$ cat src/rtl/fc_neuron_seq_mac.sv
// Time-multiplexed fully-connected neuron: one multiplier, run-time loadable weights/bias,
// per-frame ReLU / Q-format rescale / saturation over valid/ready streams.
module fc_neuron_seq_mac #(
    parameter int N_IN   = 15,
    parameter int DATA_W = 16,
    parameter int W_W    = 16,
    parameter int ACC_W  = 40,
    parameter int FRAC   = 13,
    parameter int OUT_W  = 16,
    parameter int RELU   = 1
) (
    input  logic                             clk,
    input  logic                             reset,
    input  logic                             cfg_we,
    input  logic [$clog2(N_IN+1)-1:0]        cfg_addr,
    input  logic signed [W_W-1:0]            cfg_wdata,
    input  logic                             s_valid,
    output logic                             s_ready,
    input  logic signed [DATA_W-1:0]         s_data,
    input  logic                             s_last,
    output logic                             m_valid,
    input  logic                             m_ready,
    output logic signed [OUT_W-1:0]          m_data,
    output logic                             m_sat,
    output logic                             err_len
);

    localparam int AW = $clog2(N_IN + 1);
    localparam int IW = $clog2(N_IN);
    localparam int PW = DATA_W + W_W;
    localparam logic [IW-1:0] LAST_IDX = IW'(N_IN - 1);
    localparam logic signed [ACC_W-1:0] OUT_MAX = {{(ACC_W-OUT_W+1){1'b0}}, {(OUT_W-1){1'b1}}};
    localparam logic signed [ACC_W-1:0] OUT_MIN = {{(ACC_W-OUT_W+1){1'b1}}, {(OUT_W-1){1'b0}}};

    typedef enum logic [1:0] {
        ST_ACCUM  = 2'd0,
        ST_FINISH = 2'd1,
        ST_OUT    = 2'd2
    } state_t;

    state_t state, state_next;

    logic signed [W_W-1:0]   w_mem [N_IN];
    logic signed [W_W-1:0]   bias;
    logic [IW-1:0]           idx;
    logic signed [ACC_W-1:0] acc;
    logic signed [PW-1:0]    prod;
    logic signed [ACC_W-1:0] prod_ext;
    logic signed [ACC_W-1:0] bias_ext;
    logic signed [ACC_W-1:0] sh;
    logic signed [OUT_W-1:0] res_data;
    logic                    res_sat;
    logic                    beat;
    logic                    is_last;

    // ---------------- FSM ----------------
    // NOTE: sequential state uses non-blocking assignments so every register sees pre-edge values.
    always_ff @(posedge clk) begin
        if (reset) state <= ST_ACCUM;
        else       state <= state_next;
    end

    always_comb begin
        // NOTE: every combinational output gets a default first, so no path can infer a latch.
        state_next = state;
        case (state)
            ST_ACCUM:  if (beat && is_last) state_next = ST_FINISH;
            ST_FINISH: state_next = ST_OUT;
            ST_OUT:    if (m_ready) state_next = ST_ACCUM;
            default:   state_next = ST_ACCUM;
        endcase
    end

    always_comb begin
        s_ready = (state == ST_ACCUM);
        m_valid = (state == ST_OUT);
    end

    assign beat    = s_valid & s_ready;
    assign is_last = (idx == LAST_IDX);

    // ---------------- weight / bias register file ----------------
    // NOTE: the weight file must read as zero after reset, so it is built from resettable flops, not a RAM.
    always_ff @(posedge clk) begin
        if (reset) begin
            for (int i = 0; i < N_IN; i++) w_mem[i] <= '0;
            bias <= '0;
        end else if (cfg_we) begin
            for (int i = 0; i < N_IN; i++)
                if (cfg_addr == AW'(i)) w_mem[i] <= cfg_wdata;
            if (cfg_addr == AW'(N_IN)) bias <= cfg_wdata;
        end
    end

    // ---------------- datapath ----------------
    assign prod     = s_data * w_mem[idx];
    assign prod_ext = {{(ACC_W-PW){prod[PW-1]}}, prod};
    assign bias_ext = {{(ACC_W-W_W){bias[W_W-1]}}, bias};

    // Bias is folded in with the first product of a frame, so a bias write after that beat
    // only reaches the following frame.
    always_ff @(posedge clk) begin
        if (reset) begin
            idx     <= '0;
            acc     <= '0;
            err_len <= 1'b0;
            m_data  <= '0;
            m_sat   <= 1'b0;
        end else begin
            if (beat) begin
                acc <= ((idx == '0) ? bias_ext : acc) + prod_ext;
                idx <= is_last ? '0 : idx + IW'(1);
                if (s_last != is_last) err_len <= 1'b1;
            end
            if (state == ST_FINISH) begin
                m_data <= res_data;
                m_sat  <= res_sat;
            end
            if (state == ST_OUT && m_ready) begin
                idx <= '0;
                acc <= '0;
            end
        end
    end

    // Rescale from the weight Q-format, then rectify or clip into the output range.
    assign sh = acc >>> FRAC;

    always_comb begin
        res_data = sh[OUT_W-1:0];
        res_sat  = 1'b0;
        if (RELU != 0 && acc[ACC_W-1]) begin
            res_data = '0;
        end else if (sh > OUT_MAX) begin
            res_data = OUT_MAX[OUT_W-1:0];
            res_sat  = 1'b1;
        end else if (RELU == 0 && sh < OUT_MIN) begin
            res_data = OUT_MIN[OUT_W-1:0];
            res_sat  = 1'b1;
        end
    end

endmodule
$ cat config.mk
export PLATFORM = ihp-sg13g2
export DESIGN_NAME = fc_neuron_seq_mac
export DESIGN_NICKNAME = d
export VERILOG_FILES = /design/src/rtl/fc_neuron_seq_mac.sv
export SDC_FILE = /design/constraint.sdc
export NUM_CORES = 1
export LEC_CHECK = 0
export ABC_AREA = 0
export BUFFER_PORTS_ARGS = -buffer_cell sg13g2_buf_1
export CAP_MARGIN = 20
export CELL_PAD_IN_SITES_DETAIL_PLACEMENT = 1
export CELL_PAD_IN_SITES_GLOBAL_PLACEMENT = 1
export CORE_MARGIN = 20
export CORE_UTILIZATION = 55
export CTS_CLUSTER_SIZE = 8
export DETAILED_ROUTE_END_ITERATION = 10
export PLACE_DENSITY_LB_ADDON = 0.1
export SLEW_MARGIN = 40
export SYNTH_ARGS = -nofsm -noshare
export SYNTH_HDL_FRONTEND = slang
export SYNTH_SLANG_ARGS = --single-unit
$ cat constraint.sdc
create_clock -name clk -period 14.9 [get_ports clk]
set_input_delay 2.98 -clock clk [delete_from_list [all_inputs] [get_ports clk]]
set_output_delay 2.98 -clock clk [all_outputs]
set_load 0.02 [all_outputs]
== Word level (Yosys, flattened, before mapping) ==
Memory sizes are Yosys's and may differ from the RTL's. A register that Yosys moved wholly into a read port is not among the register bits.
Index checks and enable logic that the tools add are counted.
Word-level totals
  output and inout bits: 20
  bits in writable memories: 240
  memories: 1
  register bits: 80
  word-level logic and storage cells: 146
  input port bits: 42
Cells by class
  bitwise operators: 16
  reduce and logical (&&, ||, !) cells: 9
  order comparisons: 1
  $add $sub $neg: 2
  mux-type cells: 88
  eq/ne operators: 21
  multipliers: 1
Memory list
  w_mem: depth 15, bits a word 16, read ports 1, clocked after memory_dff 1, write ports 15, RTL line 43  | logic signed [W_W-1:0] w_mem [N_IN];
Operator list (count)
  2-to-1 mux 16 bit: 17
  2-to-1 mux 1 bit: 64
  adder 40 x 32 -> 40 bit: 1
  2-to-1 mux 40 bit: 1
  equality test 4 bit, second input constant: 9
  multiplier 16 x 16 -> 32 bit: 1
  > comparator 27 x 16 -> 1 bit, second input constant: 1
  equality test 4 x 3 -> 1 bit, second input constant: 4
  bitwise OR 1 bit: 15
  2-to-1 mux 4 bit: 3
  equality test 4 x 2 -> 1 bit, second input constant: 2
  logical NOT 4 bit: 2
  case mux 2 bit (3 select lines): 1
  AND reduction 2 bit: 3
  adder 4 x 1 -> 4 bit, second input constant: 1
  equality test 4 x 1 -> 1 bit, second input constant: 1
  2-to-1 mux 2 bit: 2
  != test 2 x 1 -> 1 bit, second input constant: 2
  equality test 2 x 1 -> 1 bit, second input constant: 1
  equality test 2 bit, second input constant: 1
  logical AND 1 bit: 2
  logical NOT 2 bit: 1
  OR reduction 2 bit: 1
  AND 1 bit: 1
  != test 1 bit: 1

== Logic depth before layout (Yosys ltp) ==
Gate-level depths: netlist (run 1).
  word-level depth: 6
  mapped depth: 51
  depth with buffers taken out: 36

== Worst setup path after synthesis (run 1) ==
No wires, ideal clock.
  path type: input to register
  start point: input port s_data[1]
  end point: register acc[38]
  stages: 44
  path buffers: 8
  setup slack: 7.228 ns
  library setup time: 0.124 ns
  data arrival time: 7.548 ns
  cells stage by stage: buf_2 inv_1 nor2_1 buf_1 nand2_1 o21ai_1 xor2_1 o21ai_1 buf_2 xnor2_1 mux2_1 buf_4 or3_1 buf_2 a22oi_1 buf_1 o21ai_1 a21oi_1 [8 not listed] o21ai_1 a221oi_1 o21ai_1 a21oi_1 o21ai_1 a22oi_1 buf_4 o21ai_1 a22oi_1 o21ai_1 a21o_2 a21oi_2 o21ai_1 a22oi_1 o21ai_1 xnor2_1 nand2_2 a21oi_2
Between the ends
  longest elaborated chain between the ends: 2
Ends and longest elaborated chain
  start: declaration: RTL line 19  | input logic signed [DATA_W-1:0] s_data,
  multiplier 16 x 16 -> 32 bit: RTL line 96  | assign prod = s_data * w_mem[idx];
  adder 40 x 32 -> 40 bit: RTL line 111  | acc <= ((idx == '0) ? bias_ext : acc) + prod_ext;
  end signal: assignment: RTL line 111
  end: declaration: RTL line 46  | logic signed [ACC_W-1:0] acc;
Every way passes these cells.
A chain may end at the register's enable or synchronous reset.

== Final worst setup path (run 1) ==
  start point: input port s_data[6]
  end point: register acc[38]
Same word-level chain as after synthesis.

==> flow_metrics.py, run 1 <==
metrics = {
    "cells_and_area": {
        "final_cells": 5574,
        "num_antenna_cells": 0,
        "fin_nets": 5609,
        "final_util_pct": 57.6,
        "seq_area_um2": 15800,
        "drive_gt1_share_pct": 1.36,
        "syn2layout_area_growth_pct": 3.07,
        "multi_input_area_um2": 44300,
        "nFillCells": 8897,
    },
    "logic_synthesis": {
        "ys_warn_count": 2,
        "synthTopCellsByArea": "dfrbpq_1 24%, xnor2_1 9.6%, nand2_1 9.2%, o21ai_1 6.7%, a21oi_1 6.0%",
        "synth.top_cell.area_share_pct": 23.6,
        "ys_seq_elements": 323,
        "synthesis.area_um2": 67000,
        "yosysTopAreaCell": "dfrbpq_1",
        "dominantRegCellSynth": "dfrbpq_1",
        "ys_seq_area_share_pct": 23.6,
        "netlist-cell-type-count": 41,
        "avgSynthCellArea_um2": 12.4,
        "synthCells": 5387,
    },
    "run_status": {
        "outcome": "complete, no violations",
    },
    "detailed_routing": {
        "first_iter_violations": 2716,
        "vias": 37500,
        "drc_errors": 0,
        "wirelength_mm": 178,
        "first_pass_iters": 5,
        "viasPerCell": 6.73,
        "wl_per_cell_um": 32.0,
        "antenna_left": 0,
    },
    "setup_path": {
        "critPathKind": "in2reg",
        "end_kind": "flop",
        "slowest_stage": "a221oi_1",
        "path_max_fanout": 8,
        "arrival_ps": 9330,
        "worst_path_most_repeated_cell": "o21ai_1",
        "rrSetupSlack_ps": 6630,
        "cpPeakStageDelay_ps": 400,
        "rr_endpoint": "acc[38]$_SDFFE_PP0P_",
        "start_kind": "input port",
        "reg2reg_depth": 39,
        "worstPathRequired_ps": 15070,
    },
    "global_route": {
        "grt_pass1_vias": 36800,
        "antenna_found_initial": 0,
        "grt_max_degree": 9,
        "grt_pass1_wl_mm": 268,
        "grtUsageTotal_pct": 14.8,
        "grt-ovfl-total": 0,
    },
    "run": {
        "cap_violations": 0,
    },
    "place": {
        "post-dp-hpwl_mm": 143,
        "io_buffers": 60,
        "dp.cells": 5515,
        "gp_congestion": 0.553,
    },
    "pwr": {
        "cellLeakagePower_nw": 2860,
        "peakVddDrop_mv": 1.56,
        "power_density_nw_per_um2": 52.3,
    },
    "sta": {
        "skew_ps": 15.2,
        "drv_fanout": 0,
        "relSlewSlack_pct": 46.5,
        "rsz0062_at_grt": "false",
        "tightest_slew_ps": 1340,
        "finalHoldViolations": 0,
        "final.min_clock_period_ps": 9160,
        "setup_viol": 0,
        "fmax_ghz": 0.109,
        "maxSlewViolCount": 0,
        "finalSetupTns_ps": 0,
        "min_period_over_period_pct": 61.5,
    },
    "hold_path": {
        "hold-path-endpoint": "acc[13]$_SDFFE_PP0P_",
        "min_from": "acc[13]$_SDFFE_PP0P_",
        "min_path_type": "reg2reg",
        "min_path_cells": 2,
    },
    "cts": {
        "numCtsBuffers": 50,
        "cts_buffer_depth": 3,
        "tritoncts": "done",
        "cts_hold_buf": 0,
        "path_clk_slew_ps": 30,
        "numClockSinks": 323,
        "ctsResizeCount": 0,
        "cts_root_buffer": "buf_16",
        "htree_levels": 3,
        "clk_latency_ps": 300,
        "postCtsSetupRepairBufs": 0,
    },
    "floorplanning": {
        "die_h_um": 389,
        "taps": 0,
        "die_area_um2": 151000,
        "ios": 62,
        "chipWidth_um": 389,
        "initial_core_util_pct": 55.8,
        "rows": 91,
        "core_um2": 120000,
    },
}
==> logic make-up after synthesis <==
kind of cell	synth area share (%)
other	0.0217
AND/OR/NAND/NOR	27.2
AO/OA/AOI/OAI	18.9
multiplexers	6.70
buffers and inverters	10.2
flip-flops	23.6
XOR/XNOR	13.4
==> state kept, by name, summed over array words and instances (netlist names), named ones only <==
| signal | count |
|---|---|
| idx | 4 |
| m_data | 15 |
| acc | 40 |
| state | 2 |
| err_len | 1 |
| w_mem | 240 |
| bias | 16 |
| m_sat | 1 |
==> final cells by class <==
| class | instances | area share, % |
|---|---|---|
| multi-input cells | 4293 | 64.2 |
| flip-flops and latches | 323 | 22.9 |
| repair buffers | 463 | 4.86 |
| clock buffers | 57 | 3.74 |
| tie cells | 324 | 3.40 |
| inverters | 112 | 0.893 |
| clock inverters | 2 | 0.0236 |
==> placed cells by master, fill, tap and decap left out, drive strengths merged <==
cell type,count
a21o,122
a21oi,445
a221oi,69
a22oi,143
and2,121
and3,29
and4,21
buf,520
dfrbpq,323
inv,114
mux2,191
mux4,27
nand2,856
nand2b,192
nand3,177
nand3b,22
nand4,52
nor2,358
nor2b,120
nor3,94
nor4,34
o21ai,494
or2,81
or3,20
or4,7
tiehi,323
tielo,1
xnor2,443
xor2,175
==> worst max path at each step <==
stage	start	end	slack, ps	cells after the start
4_1_cts	s_data[6]	acc[38]$_SDFFE_PP0P_	5820	38
2_1_floorplan	s_data[1]	acc[38]$_SDFFE_PP0P_	7230	44
3_5_place_dp	s_data[6]	acc[38]$_SDFFE_PP0P_	5510	38
5_1_grt	s_data[6]	acc[38]$_SDFFE_PP0P_	5140	38
3_3_place_gp	s_data[6]	acc[38]$_SDFFE_PP0P_	5780	38
6_report	s_data[6]	acc[38]$_SDFFE_PP0P_	5740	38
==> worst max-delay path, delay by kind of cell <==
kind | cells | cell delay [ps]
xor+xnor | 6 | 960
simple gates | 9 | 1630
compound gates | 20 | 3120
buf+inv | 3 | 580
==> Yosys cell counts, types with 2 or more instances <==
library cell	instances
nand2b_1	192
and4_1	21
nand3b_1	22
buf_8	21
a21o_1	121
nor4_1	32
or4_1	7
inv_2	4
nor2_1	357
dfrbpq_1	323
a221oi_1	69
buf_16	16
and3_1	29
mux2_1	191
buf_2	75
nand4_1	52
mux4_1	27
or3_1	20
a22oi_1	143
nand2_2	5
xnor2_1	443
inv_1	108
and2_1	121
xor2_1	175
nor4_2	2
nand2_1	851
a21oi_2	3
buf_4	53
or2_1	81
o21ai_1	494
nor3_1	93
nor2b_1	119
buf_1	492
a21oi_1	442
nand3_1	177
==> report_power, final <==
group	switching (W)	internal [W]
Clock	0.000289	0.000557
Combinational	0.000941	0.000566
Sequential	0.0000284	0.00123
==> per-stage QoR <==
step / area [µm²] / power, W / worst slack, ps / hold slack [ps]
after global placement: 66500 / 0.00271 / 5780 / 282
final: 69100 / 0.00362 / 5740 / 295
after CTS: 69100 / 0.00360 / 5820 / 296
after detailed placement: 66500 / 0.00276 / 5510 / 290
after floorplan: 69400 / 0.00246 / 7230 / 273
after global routing: 69100 / 0.00381 / 5140 / 309
==> routing by layer <==
layer	GRT usage, %	wire length, µm	up-vias
Metal5	0.109	695	-
Metal4	0.791	11200	65
Metal3	22.7	75800	1466
Metal2	37.0	90700	17700
Metal1	-	-	18300
(Power assumes the default switching activity.)
==> inputs of run 2 (changes only) <==
Settings changed: CORE_UTILIZATION 55 to 51.
Clock period 14.9 ns to 8.56 ns, I/O delays scaled along.
==> flow_metrics.py, run 2 (same netlist as run 1, synthesis figures left out) <==
metrics = {
    "pwr": {
        "switchingPower_w": 0.00217,
        "peakVddDrop_mv": 3.46,
        "pwr-share-clk_pct": 23.5,
        "sw_frac_of_total_pct": 34.5,
        "cellInternalPower_w": 0.00411,
        "cellLeakagePower_nw": 3490,
        "power_density_nw_per_um2": 90.8,
        "comb_power_share_pct": 41.5,
        "pwr-share-seq_pct": 34.9,
        "finalPower_w": 0.00628,
    },
    "setup_path": {
        "worst_path_most_repeated_cell": "o21ai_1",
        "path_max_fanout": 8,
        "cpPeakStageDelay_ps": 320,
        "slowest_stage": "xnor2_1",
        "arrival_ps": 7830,
        "end_kind": "flop",
        "rrSetupSlack_ps": 1020,
        "critPathKind": "in2reg",
        "path_depth": 38,
        "worstPathRequired_ps": 8740,
        "start_kind": "input port",
        "critPathBufInv": 3,
        "reg2reg_depth": 38,
        "path_delay_family": "compound AO/OA/AOI/OAI gates",
    },
    "cts": {
        "cts_root_buffer": "buf_16",
        "numCtsBuffers": 50,
        "ctsResizeCount": 0,
        "tritoncts": "done",
        "path_clk_slew_ps": 30,
        "cts_hold_buf": 0,
        "cts_buffer_depth": 3,
        "postCtsSetupRepairBufs": 0,
        "numClockSinks": 323,
        "clk_latency_ps": 300,
        "htree_levels": 3,
    },
    "floorplanning": {
        "taps": 0,
        "initial_core_util_pct": 51.6,
        "die_h_um": 403,
        "chipWidth_um": 403,
        "ios": 62,
        "rows": 95,
        "die_area_um2": 162000,
        "core_um2": 130000,
    },
    "cells_and_area": {
        "layout_commonest_cell": "nand2_1",
        "syn2layout_area_growth_pct": 3.25,
        "top_register": "w_mem",
        "fin_nets": 5623,
        "nFillCells": 9666,
        "final_util_pct": 53.3,
        "largest_reg_flops": 240,
        "drive_gt1_share_pct": 1.43,
        "multi_input_area_um2": 44300,
        "layout_common_cells": "851 x nand2_1, 494 x o21ai_1, 474 x buf_1",
        "top_regs": "w_mem (240), acc (40), bias (16)",
        "seq_area_um2": 15800,
        "num_antenna_cells": 0,
    },
    "sta": {
        "maxSlewViolCount": 0,
        "relSlewSlack_pct": 66.4,
        "tightest_slew_ps": 843,
        "rsz0062_at_grt": "false",
        "final.min_clock_period_ps": 7650,
        "fmax_ghz": 0.131,
        "finalHoldViolations": 0,
        "whs_ps": 288,
        "finalSetupTns_ps": 0,
        "setup_viol": 0,
        "drv_fanout": 0,
        "min_period_over_period_pct": 89.4,
        "setup_ws_ps": 907,
        "skew_ps": 21.6,
    },
    "detailed_routing": {
        "antenna_left": 0,
        "wl_per_cell_um": 31.7,
        "vias": 36900,
        "drc_errors": 0,
        "wirelength_mm": 177,
        "first_iter_violations": 2291,
        "first_pass_iters": 7,
        "viasPerCell": 6.60,
    },
    "global_route": {
        "grt_max_degree": 9,
        "antenna_found_initial": 2,
        "grt_pass1_vias": 36700,
        "grt_pass1_wl_mm": 263,
        "grt-ovfl-total": 0,
        "grtUsageTotal_pct": 13.8,
    },
    "place": {
        "pre_cts_slack_ps": 651,
        "gp_congestion": 0.565,
        "io_buffers": 60,
        "post-dp-hpwl_mm": 145,
    },
    "run_status": {
        "outcome": "complete, no violations",
    },
    "hold_path": {
        "min_path_type": "reg2reg",
        "min_path_cells": 2,
    },
    "run": {
        "cap_violations": 0,
    },
}
==> run 2: tightest hold or removal path, delay by kind of cell, from the launching register on <==
family / cells / cell delay, ps
AND/OR/NAND/NOR: 1 / 30
flip-flops: 1 / 170
AO/OA/AOI/OAI: 1 / 50
==> run 2: metrics by stage <==
step | std cells | instance area [µm²]
floorplan | 5709 | 69400
global placement | 5529 | 66600
detailed placement | 5529 | 66600
CTS | 5588 | 69200
global route | 5588 | 69200
finish | 5588 | 69200
==> run 2: power by group through the flow <==
| stage | Combinational (W) | Sequential [W] | Clock (W) |
|---|---|---|---|
| CTS | 0.00260 | 0.00220 | 0.00148 |
| floorplan | 0.00210 | 0.00218 | 0 |
| global placement | 0.00252 | 0.00221 | 0 |
| global route | 0.00288 | 0.00220 | 0.00154 |
| detailed placement | 0.00258 | 0.00221 | 0 |
| finish | 0.00261 | 0.00220 | 0.00148 |
==> run 2: metal layers <==
metal,GRT usage [%],routed length [µm],vias up
Metal1,-,-,18300
Metal2,33.7,90900,17400
Metal3,21.8,76800,1114
Metal4,0.784,8590,50
Metal5,0.135,621,-
==> run 2: final cells by class <==
type                       count  share of cell area (%)
clock inverter                 1                  0.0105
timing repair buffer         477                    5.01
inverter                     112                   0.891
multi-input combinational   4293                    64.1
sequential                   323                    22.9
tie                          324                    3.40
clock buffer                  58                    3.77
==> run 2: path summary, 6_finish.rpt <==
check	from	endpoint
worst max-delay path	s_data[3]	acc[38]$_SDFFE_PP0P_
worst min-delay path	err_len$_SDFFE_PP0P_	err_len$_SDFFE_PP0P_
worst max register to register	flop	acc[38]$_SDFFE_PP0P_
worst min register to register	err_len$_SDFFE_PP0P_	err_len$_SDFFE_PP0P_
==> inputs of run 3 (changes only) <==
Settings changed: CTS_BUF_LIST set to sg13g2_buf_4 sg13g2_buf_8.
==> flow_metrics.py, run 3 (same netlist as run 1, synthesis figures left out) <==
metrics = {
    "cts": {
        "cts_root_buffer": "buf_8",
        "cts_buffer_depth": 3,
        "tritoncts": "done",
        "numCtsBuffers": 51,
        "path_clk_slew_ps": 40,
        "htree_levels": 3,
        "cts_hold_buf": 0,
        "numClockSinks": 323,
        "clk_latency_ps": 340,
        "postCtsSetupRepairBufs": 0,
        "ctsResizeCount": 0,
    },
    "run": {
        "cap_violations": 0,
    },
    "hold_path": {
        "min_from": "err_len$_SDFFE_PP0P_",
        "min_path_type": "reg2reg",
    },
    "sta": {
        "tightest_slew_ps": 847,
        "relSlewSlack_pct": 66.2,
        "drv_fanout": 0,
        "finalHoldViolations": 0,
        "fmax_ghz": 0.130,
        "final.min_clock_period_ps": 7680,
        "setup_viol": 0,
        "maxSlewViolCount": 0,
        "min_period_over_period_pct": 89.7,
        "finalSetupTns_ps": 0,
        "whs_ps": 289,
        "rsz0062_at_grt": "false",
        "skew_ps": 28.1,
    },
    "setup_path": {
        "slowest_stage": "a221oi_1",
        "cpPeakStageDelay_ps": 350,
        "arrival_ps": 7890,
        "critPathKind": "in2reg",
        "crit_path_start": "s_data[3]",
        "path_max_fanout": 8,
        "worstPathRequired_ps": 8770,
        "worst_path_most_repeated_cell": "o21ai_1",
        "start_kind": "input port",
        "end_kind": "flop",
    },
    "floorplanning": {
        "chipWidth_um": 403,
        "core_um2": 130000,
        "die_h_um": 403,
        "die_area_um2": 162000,
        "taps": 0,
        "initial_core_util_pct": 51.6,
        "ios": 62,
        "rows": 95,
    },
    "detailed_routing": {
        "drc_errors": 0,
        "viasPerCell": 6.57,
        "wl_metal3_mm": 76.6,
        "wl_metal4_mm": 8.48,
        "first_iter_violations": 2138,
        "wl_per_cell_um": 31.4,
        "first_pass_iters": 6,
        "wl_metal2_mm": 89.8,
        "vias": 36700,
        "antenna_left": 0,
        "wirelength_mm": 176,
    },
    "cells_and_area": {
        "final_cells": 5591,
        "largest_reg_flops": 240,
        "fin_nets": 5624,
        "syn2layout_area_growth_pct": 1.44,
        "top_register": "w_mem",
        "layout_common_cells": "851 x nand2_1, 494 x o21ai_1, 474 x buf_1",
        "layout_commonest_cell": "nand2_1",
        "drive_gt1_share_pct": 1.45,
        "final_util_pct": 52.3,
        "top_regs": "w_mem (240), acc (40), bias (16)",
        "num_antenna_cells": 0,
        "nFillCells": 9763,
    },
    "place": {
        "dp.cells": 5529,
        "gp_congestion": 0.565,
        "post-dp-hpwl_mm": 145,
        "io_buffers": 60,
    },
    "global_route": {
        "antenna_found_initial": 2,
        "grt_pass1_vias": 36600,
        "grt_pass1_wl_mm": 261,
        "grt_max_degree": 9,
        "grt-ovfl-total": 0,
        "grtUsageTotal_pct": 13.7,
    },
    "run_status": {
        "outcome": "complete, no violations",
    },
    "pwr": {
        "power_density_nw_per_um2": 84.3,
        "cellLeakagePower_nw": 3530,
        "peakVddDrop_mv": 3.38,
        "finalPower_w": 0.00573,
    },
}
[run 3: cell types whose count changed in the layout (fill, tap and decap cells not counted), sizes merged]
cell  before  now
inv      113  116
[run 3: area by class of cell]
class                   instances  area [µm²]  area share [%]
clock buffers                  58        1370            2.01
clock inverters                 4        32.7          0.0480
inverters                     112         617           0.907
flip-flops and latches        323       15800            23.3
multi-input cells            4293       44300            65.2
repair buffers                477        3470            5.10
tie cells                     324        2350            3.46
[run 3: worst paths after layout]
path                            cells past startpoint  slack [ps]              endpoint
worst max register to register                     39        1030  acc[38]$_SDFFE_PP0P_
worst min register to register                      2         290  err_len$_SDFFE_PP0P_
worst max-delay path                               38         880  acc[38]$_SDFFE_PP0P_
worst min-delay path                                2         290  err_len$_SDFFE_PP0P_
[run 3: power by group]
group          total [W]  internal [W]  switching (W)
Combinational    0.00261      0.000988        0.00162
Sequential       0.00219       0.00214      0.0000479
Clock           0.000932      0.000501       0.000428
[run 3: worst max-delay path: cells and delay by family]
family,cells,cell delay (ps)
buffers and inverters,3,590
AND/OR/NAND/NOR,6,1020
AO/OA/AOI/OAI,22,3340
XOR/XNOR,7,1230
[run 3: through the flow]
step                setup slack [ps]  cell area [µm²]
floorplan                       2160            69400
global placement                 812            66600
detailed placement               651            66600
CTS                              973            68000
global route                     448            68000
finish                           879            68000
[run 3: routing by layer]
layer / vias up / part of all wire, % / GRT usage, %
Metal1: 18300 / - / -
Metal2: 17300 / 51 / 33.3
Metal3: 1065 / 44 / 21.7
Metal4: 42 / 4.8 / 0.719
Metal5: - / 0.38 / 0.135
